$ cat src/rtl/serial_sub_ctrl.sv
// Bit-serial subtractor: one full-subtractor cell plus a borrow flop, LSB first.
// Optional signed-overflow output is enabled by defining SERIAL_SUB_OVF_EN.
module serial_sub_ctrl #(
  parameter int WIDTH = 8
) (
  input  logic             clk,
  input  logic             rst,
  input  logic             start,
  input  logic [WIDTH-1:0] a,
  input  logic [WIDTH-1:0] b,
  input  logic             bin,
  output logic             busy,
  output logic             done,
  output logic [WIDTH-1:0] diff,
  output logic             bout
`ifdef SERIAL_SUB_OVF_EN
  ,
  output logic             ovf
`endif
);

  localparam int CW = (WIDTH > 2) ? $clog2(WIDTH) : 1;

  typedef enum logic [1:0] {
    IDLE = 2'd0,
    RUN  = 2'd1,
    DONE = 2'd2
  } state_t;

  state_t           state;
  state_t           state_next;
  logic             accept;
  logic             last;
  logic [WIDTH-1:0] sa;
  logic [WIDTH-1:0] sb;
  logic [WIDTH-1:0] res;
  logic             brw;
  logic [CW-1:0]    cnt;
  logic             cell_diff;
  logic             cell_bout;

  function automatic logic fs_diff(input logic x, input logic y, input logic c);
    return x ^ y ^ c;
  endfunction

  function automatic logic fs_borrow(input logic x, input logic y, input logic c);
    return (~x & y) | (~x & c) | (y & c);
  endfunction

  // Single shared subtractor cell working on the current LSBs
  always_comb begin
    cell_diff = fs_diff(sa[0], sb[0], brw);
    cell_bout = fs_borrow(sa[0], sb[0], brw);
    last      = (cnt == CW'(WIDTH - 1));
  end

  // Next-state logic; start is only honoured when no operation is in flight
  always_comb begin
    state_next = state;
    accept     = 1'b0;
    case (state)
      IDLE: begin
        if (start) begin
          accept     = 1'b1;
          state_next = RUN;
        end else begin
          state_next = IDLE;
        end
      end
      RUN: begin
        if (last) begin
          state_next = DONE;
        end else begin
          state_next = RUN;
        end
      end
      DONE: begin
        if (start) begin
          accept     = 1'b1;
          state_next = RUN;
        end else begin
          state_next = IDLE;
        end
      end
      default: begin
        state_next = IDLE;
      end
    endcase
  end

  // State register
  always_ff @(posedge clk or posedge rst) begin
    if (rst) begin
      state <= IDLE;
    end else begin
      state <= state_next;
    end
  end

  // Operand capture, serial shifting and result load on the final bit
  always_ff @(posedge clk or posedge rst) begin
    if (rst) begin
      sa   <= '0;
      sb   <= '0;
      res  <= '0;
      brw  <= 1'b0;
      cnt  <= '0;
      diff <= '0;
      bout <= 1'b0;
`ifdef SERIAL_SUB_OVF_EN
      ovf  <= 1'b0;
`endif
    end else if (accept) begin
      sa  <= a;
      sb  <= b;
      brw <= bin;
      cnt <= '0;
    end else if (state == RUN) begin
      sa  <= sa >> 1;
      sb  <= sb >> 1;
      res <= {cell_diff, res[WIDTH-1:1]};
      brw <= cell_bout;
      cnt <= cnt + CW'(1);
      if (last) begin
        diff <= {cell_diff, res[WIDTH-1:1]};
        bout <= cell_bout;
`ifdef SERIAL_SUB_OVF_EN
        // brw still holds the borrow into the MSB cell here
        ovf  <= brw ^ cell_bout;
`endif
      end
    end
  end

  assign busy = (state == RUN);
  assign done = (state == DONE);

endmodule

$ cat config.mk
export PLATFORM = asap7
export DESIGN_NAME = serial_sub_ctrl
export DESIGN_NICKNAME = d
export VERILOG_FILES = /design/src/rtl/serial_sub_ctrl.sv
export SDC_FILE = /design/constraint.sdc
export NUM_CORES = 1
export LEC_CHECK = 0
export BUFFER_PORTS_ARGS = -buffer_cell BUFx2_ASAP7_75t_R
export CORE_UTILIZATION = 40
export CORNER = WC
export DETAILED_ROUTE_END_ITERATION = 16
export GPL_TIMING_DRIVEN = 0
export PLACE_DENSITY_LB_ADDON = 0.12
export SLEW_MARGIN = 20
export SYNTH_ARGS = -nofsm -noshare
export SYNTH_HDL_FRONTEND = slang
export SYNTH_SLANG_ARGS = --single-unit
$ cat constraint.sdc
# times in ps, capacitances in fF
create_clock -name clk -period 765 [get_ports clk]
set_input_delay 191.25 -clock clk [delete_from_list [all_inputs] [get_ports clk]]
set_output_delay 191.25 -clock clk [all_outputs]
set_load 3 [all_outputs]
==> summary.md, run 1 <==
| Metric | Value |
|---|---|
| Status | `complete, no violations` |
| Tot GR Track Use | `5.92%` |
| Worst path cell trace | `INVx3 > NAND2x2 > INVx4 > BUFx6f > BUFx2` |
| DRT M2 WL | `216 um` |
| Hold Fails Final Rpt | `0` |
| Cell variety after synth | `28` |
| Area Growth Syn to Fin | `24.8%` |
| Skew-Pair Late Insertion Delay | `79 ps` |
| Num CTS Buffers | `5` |
| Core area | `66.0 um^2` |
| Pin count of the biggest net entering global routing | `15` |
| Sequential share of the synthesized area | `53.4%` |
| Max-slew headroom | `60.6%` |
| Pins over their slew limit | `0` |
| Crit path capture type | `output pin` |
| Post-DRT Antenna Nets | `0` |
| Crit. Startpoint | `state[0]$_DFF_PP0_` |
| Post-CTS sizing | `0` |
| Critical path's top delay family | `buffers and inverters` |
| Top Ports | `31` |
| Final worst path period share | `78.2%` |
| Actual slew at the worst max-slew pin | `126 ps` |
| Detailed router's first-iteration violation count | `39` |
| Critical Path RT | `574 ps` |
| Highest Clock Rate | `1.67 GHz` |
| Routability cong. | `0.494` |
| CP bufs+invs | `4` |
| Setup_tns | `0 ps` |
| Vias in the first global route | `1,667` |
| Die Height | `10.2 um` |
| Pre-CTS setup slack | `264 ps` |
| Postcts setup bufs | `0` |
| Setup-failing EPs final | `0` |
| DR vias | `1,828` |
| Fraction of layout instances using a drive strength above 1 | `27.1%` |
| Power per cell area | `6620 mW/mm^2` |
| R2R Path Start | `state[0]$_DFF_PP0_` |
| Kind of critical path | `flip-flop to output pin` |
| M3 wire length | `218 um` |
| Most frequent cells in the layout | `43 x BUFx2, 38 x DFFASRHQNx1, 38 x TIEHIx1` |
| Largest stage delay, worst path | `116 ps` |
| FP Rows | `30` |
| Input/output buffers | `30` |
| DRT Pass-1 Iters | `2` |
| Worst r2r path cells | `4` |
| Hold wc startpoint | `res[1]$_DFFE_PP0P_` |
| Post-CTS Hold Buffers | `0` |
| DR WL M4 | `33 um` |
| Layout Nets | `260` |
| Total grt overflow | `0` |
| Setup ws final | `167 ps` |
| Fin crit period | `598 ps` |
| Crit path capture | `busy` |
| First-pass GRT wire length | `768 um` |
| Die area | `104 um^2` |
| RSZ-0062 raised after global routing | `false` |
| Routed wire per std cell | `1.62 um` |
| Post-synthesis cell area | `27.0 um^2` |
| Max cap viols | `0` |
| Mean post-synth cell area | `0.166 um^2` |
| Worst Setup Start Kind | `flip-flop` |
| CP max FO | `10` |
| Clk slew on worst S/H paths | `52 ps` |
| CTS tree | `built` |
| Ant. Diodes | `0` |
| Starting Density | `40.9%` |
| Worst reg2reg endpoint | `diff[3]$_DFFE_PP0P_` |
| Critical Path Stages | `5` |
| DPL Wire Length | `351 um` |
| #FFs+latches synth | `38` |
| Worst Clk Skew | `8.56 ps` |
| CTS sink cnt | `38` |
| Signal arrival time at the worst endpoint | `407 ps` |
| Max clock buf depth | `2` |
| Drt via density | `6.09` |
| Leakage | `277 nW` |
| Worst Hold Class | `flip-flop to flip-flop` |
| Die boundary width | `10.2 um` |
| Post-synth top area share | `53.4%` |
| Most common cell after layout, fill and taps aside | `BUFx2` |
| PnR Total Power | `0.000223 W` |
| CP max stage cell | `DFFASRHQNx1` |
| Peak VDD IR | `1390 uV` |
| H-Tree Depth | `2` |
| DRT Wirelength | `487 um` |
| Ys Warns | `1` |
| Area leader, netlist | `DFFASRHQNx1` |
| Final design utilization | `51.0%` |
| Post-synthesis cell count | `163` |
| Synth area leaders | `DFFASRHQNx1 53%, AOI21x1 6.9%, AND3x1 5.8%, AOI221x1 5.3%, AO221x1 4.3%` |
| Worst R2R Setup Slack | `411 ps` |
| DR DRC count | `0` |
| Clock root cell | `BUFx2` |
## worst min path at each step
stage,end,cells after the start
after CTS,res[1]$_DFFE_PP0P_,1
after global routing,diff[4]$_DFFE_PP0P_,1
after detailed placement,res[1]$_DFFE_PP0P_,1
final,res[1]$_DFFE_PP0P_,1
after global placement,res[1]$_DFFE_PP0P_,1
after floorplan,res[1]$_DFFE_PP0P_,1
## flip-flops by register name, summed over array words and instances (netlist names)
name   flops
bout       1
cnt        3
sb         8
sa         8
diff       8
state      2
res        7
brw        1
## metrics by stage
| stage | std cells | hold slack, ps | instance area (um^2) |
|---|---|---|---|
| final | 300 | 82.0 | 33.7 |
| after global routing | 300 | 84.9 | 33.7 |
| after CTS | 300 | 82.0 | 33.7 |
| after detailed placement | 292 | 83.0 | 32.8 |
| after global placement | 290 | 82.1 | 32.5 |
| after floorplan | 200 | 79.5 | 28.6 |
## power by group
group,leakage [nW],switching (W),internal (W)
Sequential,95.5,0.0000152,0.0000778
Combinational,167,0.0000564,0.0000441
Clock,14.3,0.0000152,0.0000143
## kinds of logic after synthesis
family                   count (synthesis)  synth area share [%]
AND/OR/NAND/NOR                         42                  14.7
buffers and inverters                   41                  9.40
flip-flops                              38                  53.4
other                                    1                 0.162
AO/OA/AOI/OAI                           40                  21.6
adder cells (fa/ha/maj)                  1                 0.756
## routing by layer
layer | part of all wire [%] | GRT usage [%] | vias up
M3 | 45 | 10.4 | 76
M7 | 0 | 0 | -
M5 | 3.7 | 1.75 | 0
M4 | 6.8 | 2.32 | 21
M1 | - | - | 676
M2 | 44 | 14.8 | 1055
M6 | 0 | 0 | 0
## synthesized netlist by cell type
master and number:
NOR2x1 7, AND2x2 1, INVx2 1, OR3x1 2
NAND2x1 2, TIEHIx1 1, AO221x1 8, NOR3x1 1
OA211x2 1, AOI21x1 16, OA21x2 1, INVx3 2
AO32x1 1, OAI21x1 3, BUFx3 2, AND3x1 18
NAND2x2 1, AO31x2 2, BUFx6f 3, INVx4 1
FAx1 1, OR5x1 1, AND4x1 9, OA31x2 1
DFFASRHQNx1 38, INVx1 24, AOI221x1 7, BUFx2 8
## worst register-to-register path, delay by kind of cell (launching register included)
family	cells	stage delay [ps]
simple gates	1	86
flops	1	122
buf+inv	2	98
compound gates	1	22
## cell type report
class / instances / area (um^2)
multi-input cells: 83 / 10.0
plain buffers: 13 / 1.20
inverters: 28 / 1.36
well taps: 60 / 1.75
repair buffers: 32 / 2.48
clock inverters: 1 / 0.0729
fillers: 373 / 32.4
clock buffers: 7 / 0.773
tie cells: 38 / 1.66
flip-flops and latches: 38 / 14.4
Power figures use the tool's default switching activity.
==> inputs of run 2 (changes only) <==
Settings changed: ABC_AREA set to 1.
Clock period 765 ps to 520 ps, I/O delays scaled along.
==> run 2 against run 1 <==
Compared with the run above:
- cell count grew 15%
- non-clock buffer count fell by 2
- clock-buffer cell count is the same
- critical path type unchanged
==> summary.md, run 2 <==
| Metric | Value |
|---|---|
| Post-synthesis simple-gate area fraction | `23.2% (+8.5 points)` |
| Actual slew at the worst max-slew pin | `188 ps (+62.0 ps)` |
| Peak VDD IR | `2180 uV (+57%)` |
| Layout Nets | `303 (+17%)` |
| Max cap viols | `0 (unchanged)` |
| CTS tree | `built` |
| Crit. Startpoint | `state[0]$_DFF_PP0_` |
| Ant. Diodes | `0 (unchanged)` |
| Skew-Pair Late Insertion Delay | `79 ps (about the same)` |
| DRT Wirelength | `521 um (+7.0%)` |
| CTS sink cnt | `38 (unchanged)` |
| Post-CTS Hold Buffers | `0 (unchanged)` |
| Die boundary width | `10.8 um (+5.5%)` |
| Most frequent CP cell | `BUFx6f` |
| Post-DRT Antenna Nets | `0 (unchanged)` |
| DRT Pass-1 Iters | `2 (unchanged)` |
| Vias in the first global route | `1,882 (+13%)` |
| Xor and xnor fraction of the mapped netlist area | `0% (unchanged)` |
| Total grt overflow | `0 (unchanged)` |
| Largest stage delay, worst path | `102 ps (-14 ps)` |
| Worst R2R Setup Slack | `145 ps (-265 ps)` |
| DPL Wire Length | `389 um (+11%)` |
| Complex-gate fraction of the synthesized area | `19.7% (-1.9 points)` |
| Ys Warns | `1 (unchanged)` |
| Top_reg_cell synth | `DFFASRHQNx1` |
| Post-synth top area share | `46.8% (-6.6 points)` |
| Area leader, netlist | `DFFASRHQNx1` |
| Hold Fails Final Rpt | `0 (unchanged)` |
| Worst Setup Start Kind | `flip-flop` |
| Post-synth ARST share | `100% (unchanged)` |
| Setup-failing EPs final | `0 (unchanged)` |
| Post-synthesis adder-cell area fraction | `0.663% (-0.094 points)` |
| Top post-synthesis cells by count | `39 x INVx1, 38 x DFFASRHQNx1, 24 x NAND2x1` |
| Clk slew on worst S/H paths | `55 ps (+3 ps)` |
| DRT M2 WL | `213 um (-1.4%)` |
| Routed wire per std cell | `1.51 um (-7.2%)` |
| M3 wire length | `247 um (+13%)` |
| CP max stage cell | `DFFASRHQNx1` |
| H-Tree Depth | `2 (unchanged)` |
| Setup_tns | `0 ps (unchanged)` |
| Final worst path period share | `95.2%` |
| Core area | `75.6 um^2 (+14%)` |
| Post-synthesis cell area | `30.8 um^2 (+14%)` |
| Starting Density | `40.8% (-0.10 points)` |
| Worst reg2reg endpoint | `sb[1]$_DFFE_PP0P_` |
| Pin count of the biggest net entering global routing | `17 (+2)` |
| Detailed router's first-iteration violation count | `40 (+2.6%)` |
| Multi-input gate area | `13.4 um^2 (+34%)` |
| Max clock buf depth | `2 (unchanged)` |
| Worst r2r path cells | `7 (+3)` |
| Area Growth Syn to Fin | `21.6%` |
| Largest family of logic cells by synthesized area | `simple AND/OR/NAND/NOR gates` |
| Sequential share of the synthesized area | `46.8% (-6.6 points)` |
| Critical Path RT | `390 ps (-184 ps)` |
| Max-slew headroom | `41.3% (-19 points)` |
| Routability cong. | `0.509 (+2.9%)` |
| PnR Total Power | `0.000368 W (+65%)` |
| Post-synthesis cell count | `206 (+26%)` |
| Tot GR Track Use | `6.07% (+0.14 points)` |
| Mean post-synth cell area | `0.150 um^2 (-9.7%)` |
| Crit path capture | `busy` |
| Num CTS Buffers | `5 (unchanged)` |
| Synth area leaders | `DFFASRHQNx1 47%, NAND3x1 7.8%, NAND2x1 6.8%, OAI21x1 6.1%, AOI21x1 5.7%` |
| Kind of critical path | `flip-flop to output pin` |
| Worst path cell trace | `BUFx6f > NOR2x2 > BUFx6f > BUFx2` |
| #FFs+latches synth | `38 (unchanged)` |
| Drt via density | `5.52 (-9.5%)` |
| Clock root cell | `BUFx2` |
| Crit path capture type | `output pin` |
| Pins over their slew limit | `0 (unchanged)` |
| Most frequent cells in the layout | `41 x BUFx2, 38 x INVx1, 38 x DFFASRHQNx1, 38 x TIEHIx1, 24 x NAND2x1` |
| Status | `complete, no violations` |
| Fraction of layout instances using a drive strength above 1 | `22.0% (-5.1 points)` |
| Fillers | `427 (+14%)` |
| RSZ-0062 raised after global routing | `false` |
| DR WL M4 | `44 um (+33%)` |
| First-pass GRT wire length | `857 um (+12%)` |
| Leakage | `301 nW (+8.6%)` |
| Signal arrival time at the worst endpoint | `365 ps (-42 ps)` |
| Most common cell after layout, fill and taps aside | `BUFx2` |
| Cell variety after synth | `22 (-21%)` |
| DR DRC count | `0 (unchanged)` |
| DR vias | `1,909 (+4.4%)` |
| Seq. cell area | `14.4 um^2 (unchanged)` |
| Top Ports | `31 (unchanged)` |
| Worst Hold Class | `primary input to async pin` |
| CP max FO | `10 (unchanged)` |
| FP Rows | `32 (+6.7%)` |
| Fin crit period | `495 ps` |
| Die Height | `10.8 um (+5.5%)` |
| Input/output buffers | `29 (-3.3%)` |
| Power per cell area | `9830 mW/mm^2 (+48%)` |
| Die area | `116 um^2 (+11%)` |
| Most frequent cell after synthesis | `INVx1` |
| Top Registers | `diff (8), sa (8), sb (8)` |
| Top sig layer | `M5` |
| Worst Clk Skew | `8.31 ps (-0.251 ps)` |
| Highest Clock Rate | `2.02 GHz` |
| R2R Path Start | `state[0]$_DFF_PP0_` |
run 2: cell count changes after synthesis, sizes merged, moves of 7 or more:
cell,change
INV,+12
NAND2,+27
AND3,-18
NOR2,+10
AOI22,+8
NAND3,+15
AND4,-9
AOI221,-7
AO221,-8
AO21,+9
OAI21,+13
run 2: metal layers:
layer,vias to the layer above,track usage [%]
M5,0,1.93
M1,754,-
M6,0,0
M4,19,2.71
M3,78,11.8
M2,1058,13.4
M7,-,0
run 2: worst min path at each step:
stage / startpoint / to / slack [ps] / cells after the start
5_1_grt: rst / sb[4]$_DFFE_PP0P_ / 48 / 2
3_5_place_dp: sa[7]$_DFFE_PP0P_ / sa[7]$_DFFE_PP0P_ / 84 / 1
4_1_cts: rst / sb[4]$_DFFE_PP0P_ / 51 / 2
2_1_floorplan: sa[7]$_DFFE_PP0P_ / sa[7]$_DFFE_PP0P_ / 80 / 1
6_report: rst / sb[4]$_DFFE_PP0P_ / 53 / 2
3_3_place_gp: sa[7]$_DFFE_PP0P_ / sa[7]$_DFFE_PP0P_ / 83 / 1
run 2: final cells by class:
| class | count | area share (%) |
|---|---|---|
| flip-flops and latches | 38 | 38.4 |
| multi-input cells | 116 | 35.8 |
| repair buffers | 32 | 6.93 |
| well taps | 64 | 4.98 |
| inverters | 40 | 4.79 |
| tie cells | 38 | 4.44 |
| plain buffers | 11 | 3.27 |
| clock buffers | 7 | 1.36 |
run 2: where the power goes:
part | internal [W] | total [W] | switching [W]
sequential | 0.000108 | 0.000124 | 0.0000163
clock | 0.0000106 | 0.0000313 | 0.0000207
combinational | 0.0000783 | 0.000213 | 0.000134
run 2: worst max-delay path, delay by kind of cell (launching register included):
| family | cells | cell delay (ps) |
|---|---|---|
| flops | 1 | 102 |
| simple gates | 1 | 46 |
| buf+inv | 3 | 137 |
run 2: what timing repair did:
item                                    in CTS  in global routing
pin swaps                                    0                  0
gates resized for setup                      0                  2
endpoints found under the setup margin       1                  1
setup buffers                                1                  0
run 2: stage by stage:
step / hold WS, ps / util, % / std cells / setup WS, ps / instance area (um^2)
6_report: 52.7 / 49.6 / 346 / 24.9 / 37.5
3_3_place_gp: 83.3 / 48.2 / 336 / 93.0 / 36.4
5_1_grt: 47.6 / 49.6 / 346 / 9.61 / 37.5
4_1_cts: 51.3 / 49.5 / 346 / 1.51 / 37.4
2_1_floorplan: 80.3 / - / 243 / 147 / 32.4
3_5_place_dp: 83.6 / 48.7 / 338 / 91.4 / 36.8
run 2: cells by family (layout without fill, tap and decap cells):
logic type                 Yosys count  count (layout)
buffers and inverters               51              90
and+or+nand+nor                     63              63
AOI/OAI and AO/OA                   52              52
adders and majority gates            1               1
other                                1              38
DFF                                 38              38
==> inputs of run 3 (changes only) <==
Settings changed: CTS_CLUSTER_DIAMETER set to 50, PLACE_DENSITY_LB_ADDON 0.12 to 0.3.
==> run 3 against run 2 <==
Compared with the run above:
- clock-buffer cell count increased by 1
- cell area up 0.66%
- die area unchanged
- routed wire length down 2.7%
- clock skew grew 0.23 ps
- global-route usage barely moved
- fmax down 0.32%
- hold slack better by 6.6 ps
- cell count grew 0.29%
- sequential share of layout area decreased by 0.25 points
- combinational power about the same
- critical path type unchanged
- highest routed layer unchanged
==> summary.md, run 3 (synthesis results as in run 2) <==
| Metric | Value |
|---|---|
| Status | `complete, no violations` |
| Critical path's top delay family | `buffers and inverters` |
| Cells after DPL | `338 (unchanged)` |
| Fillers | `404 (-5.4%)` |
| CP bufs+invs | `3 (unchanged)` |
| Peak VDD IR | `2480 uV (+13%)` |
| Routability cong. | `0.518 (+1.8%)` |
| Pins over their slew limit | `0 (unchanged)` |
| Top Registers | `diff (8), sa (8), sb (8)` |
| Fraction of layout instances using a drive strength above 1 | `22.3% (+0.28 points)` |
| Clk slew on worst S/H paths | `55 ps (about the same)` |
| DRT M2 WL | `194 um (-8.9%)` |
| Sw frac | `45.4% (-1.0 points)` |
| Highest Clock Rate | `2.01 GHz (-0.32%)` |
| DPL Wire Length | `382 um (-1.9%)` |
| Hold Fails Final Rpt | `0 (unchanged)` |
| Crit path capture type | `output pin` |
| Actual slew at the worst max-slew pin | `187 ps (-0.771 ps)` |
| Drt via density | `5.41 (-2.0%)` |
| Total grt overflow | `0 (unchanged)` |
| Starting Density | `40.8% (unchanged)` |
| Kind of critical path | `flip-flop to output pin` |
| Ant. Diodes | `0 (unchanged)` |
| Leakage | `306 nW (+1.7%)` |
| DR WL M4 | `47 um (+6.8%)` |
| First-pass GRT wire length | `883 um (+3.0%)` |
| Max-slew headroom | `41.5% (+0.24 points)` |
| H-Tree Depth | `2 (unchanged)` |
| FP Rows | `32 (unchanged)` |
| M3 wire length | `253 um (+2.4%)` |
| DRT Pass-1 Iters | `3 (+1)` |
| CP max FO | `10 (unchanged)` |
| Vias in the first global route | `1,935 (+2.8%)` |
| Most common cell after layout, fill and taps aside | `BUFx2` |
| Die boundary width | `10.8 um (unchanged)` |
| Core area | `75.6 um^2 (unchanged)` |
| CTS sink cnt | `38 (unchanged)` |
| Max cap viols | `0 (unchanged)` |
| Signal arrival time at the worst endpoint | `367 ps (+2 ps)` |
| Worst Clk Skew | `8.53 ps (+0.225 ps)` |
| RSZ-0062 raised after global routing | `false` |
| Part of the power in registers | `32.8% (-1.0 points)` |
| Int Pwr | `0.000207 W (+4.9%)` |
| DRT Wirelength | `507 um (-2.7%)` |
| Post-DRT Antenna Nets | `0 (unchanged)` |
| Crit. Startpoint | `state[0]$_DFF_PP0_` |
| Final worst path period share | `95.5% (+0.31 points)` |
| Setup-failing EPs final | `0 (unchanged)` |
| Gate power share | `56.1% (-1.6 points)` |
| Most frequent CP cell | `BUFx6f` |
| Worst path cell trace | `BUFx6f > NOR2x2 > BUFx6f > BUFx2` |
| R2R Path Start | `state[0]$_DFF_PP0_` |
| Power per cell area | `10,100 mW/mm^2 (+2.2%)` |
| Die area | `116 um^2 (unchanged)` |
| Num CTS Buffers | `5 (unchanged)` |
| Setup_tns | `0 ps (unchanged)` |
| Tot GR Track Use | `6.04% (-0.026 points)` |
| DR vias | `1,877 (-1.7%)` |
| Die Height | `10.8 um (unchanged)` |
| Clock root cell | `BUFx2` |
| Detailed router's first-iteration violation count | `45 (+13%)` |
| DR DRC count | `0 (unchanged)` |
| Max clock buf depth | `2 (unchanged)` |
| Routed wire per std cell | `1.46 um (-3.0%)` |
| Largest stage delay, worst path | `103 ps (about the same)` |
| Input/output buffers | `29 (unchanged)` |
| Critical Path RT | `390 ps (about the same)` |
| Final cell count without fillers | `347 (+0.29%)` |
| CP max stage cell | `DFFASRHQNx1` |
| Top Ports | `31 (unchanged)` |
| Layout Nets | `303 (unchanged)` |
| Most frequent cells in the layout | `40 x BUFx2, 38 x INVx1, 38 x DFFASRHQNx1, 38 x TIEHIx1, 24 x NAND2x1` |
| Clock power frac | `11.1% (+2.6 points)` |
| P_sw | `0.000172 W (+0.62%)` |
| Worst Hold Class | `primary input to async pin` |
| Area Growth Syn to Fin | `22.4%` |
| Fin crit period | `497 ps (+1.60 ps)` |
| Skew-Pair Late Insertion Delay | `79 ps (about the same)` |
| CTS tree | `built` |
| Pin count of the biggest net entering global routing | `15 (-2)` |
| Worst Setup Start Kind | `flip-flop` |
run 3: cell count changes in the layout (fill, tap and decap cells not counted), sizes merged:
cell / change
BUF: +1
run 3: final cells by class:
class                   count  area [um^2]  area share [%]
plain buffers              11         1.22            3.25
multi-input cells         116         13.4            35.6
tie cells                  38         1.66            4.41
well taps                  64         1.87            4.95
repair buffers             32         2.54            6.73
flip-flops and latches     38         14.4            38.2
clock buffers               8        0.816            2.16
inverters                  40         1.79            4.75
run 3: routing by layer:
metal / GRT usage, % / up-vias / share of wire (%)
M1: - / 755 / -
M5: 1.52 / 0 / 2.0
M2: 13.6 / 1027 / 38
M7: 0 / - / 0
M4: 2.60 / 17 / 9.3
M3: 11.9 / 78 / 50
M6: 0 / 0 / 0
run 3: through the flow:
stage / utilization [%] / cell area, um^2 / power [W] / hold WS, ps / worst slack, ps
finish: 49.9 / 37.7 / 0.000379 / 59.3 / 23.3
global placement: 48.2 / 36.4 / 0.000337 / 83.4 / 93.9
detailed placement: 48.6 / 36.8 / 0.000339 / 85.7 / 92.7
CTS: 49.8 / 37.7 / 0.000381 / 57.9 / 0.00355
floorplan: - / 32.4 / 0.000307 / 80.3 / 147
global route: 49.9 / 37.7 / 0.000396 / 56.0 / 8.35
run 3: worst paths after layout:
| path | slack [ps] | cells past startpoint | end |
|---|---|---|---|
| max | 23 | 4 | busy |
| min | 59 | 2 | sb[7]$_DFFE_PP0P_ |
| max reg2reg | 142 | 7 | sb[2]$_DFFE_PP0P_ |
| min reg2reg | 84 | 1 | sa[7]$_DFFE_PP0P_ |
| max in group asynchronous | 326 | 4 | diff[4]$_DFFE_PP0P_ |
| min in group clk | 67 | 3 | sb[7]$_DFFE_PP0P_ |
run 3: what timing repair did:
action	4_1_cts	5_1_grt
cloned	0	0
hold buffers	0	0
setup buffers	1	0
pin swaps	0	0
setup endpoints to repair	1	1
gates resized for setup	0	2
run 3: power by group through the flow:
stage          logic [W]  registers (W)  clock network (W)
6_report        0.000213       0.000124          0.0000422
5_1_grt         0.000225       0.000126          0.0000448
4_1_cts         0.000213       0.000125          0.0000430
3_5_place_dp    0.000212       0.000127                  0
3_3_place_gp    0.000210       0.000127                  0
2_1_floorplan   0.000182       0.000125                  0
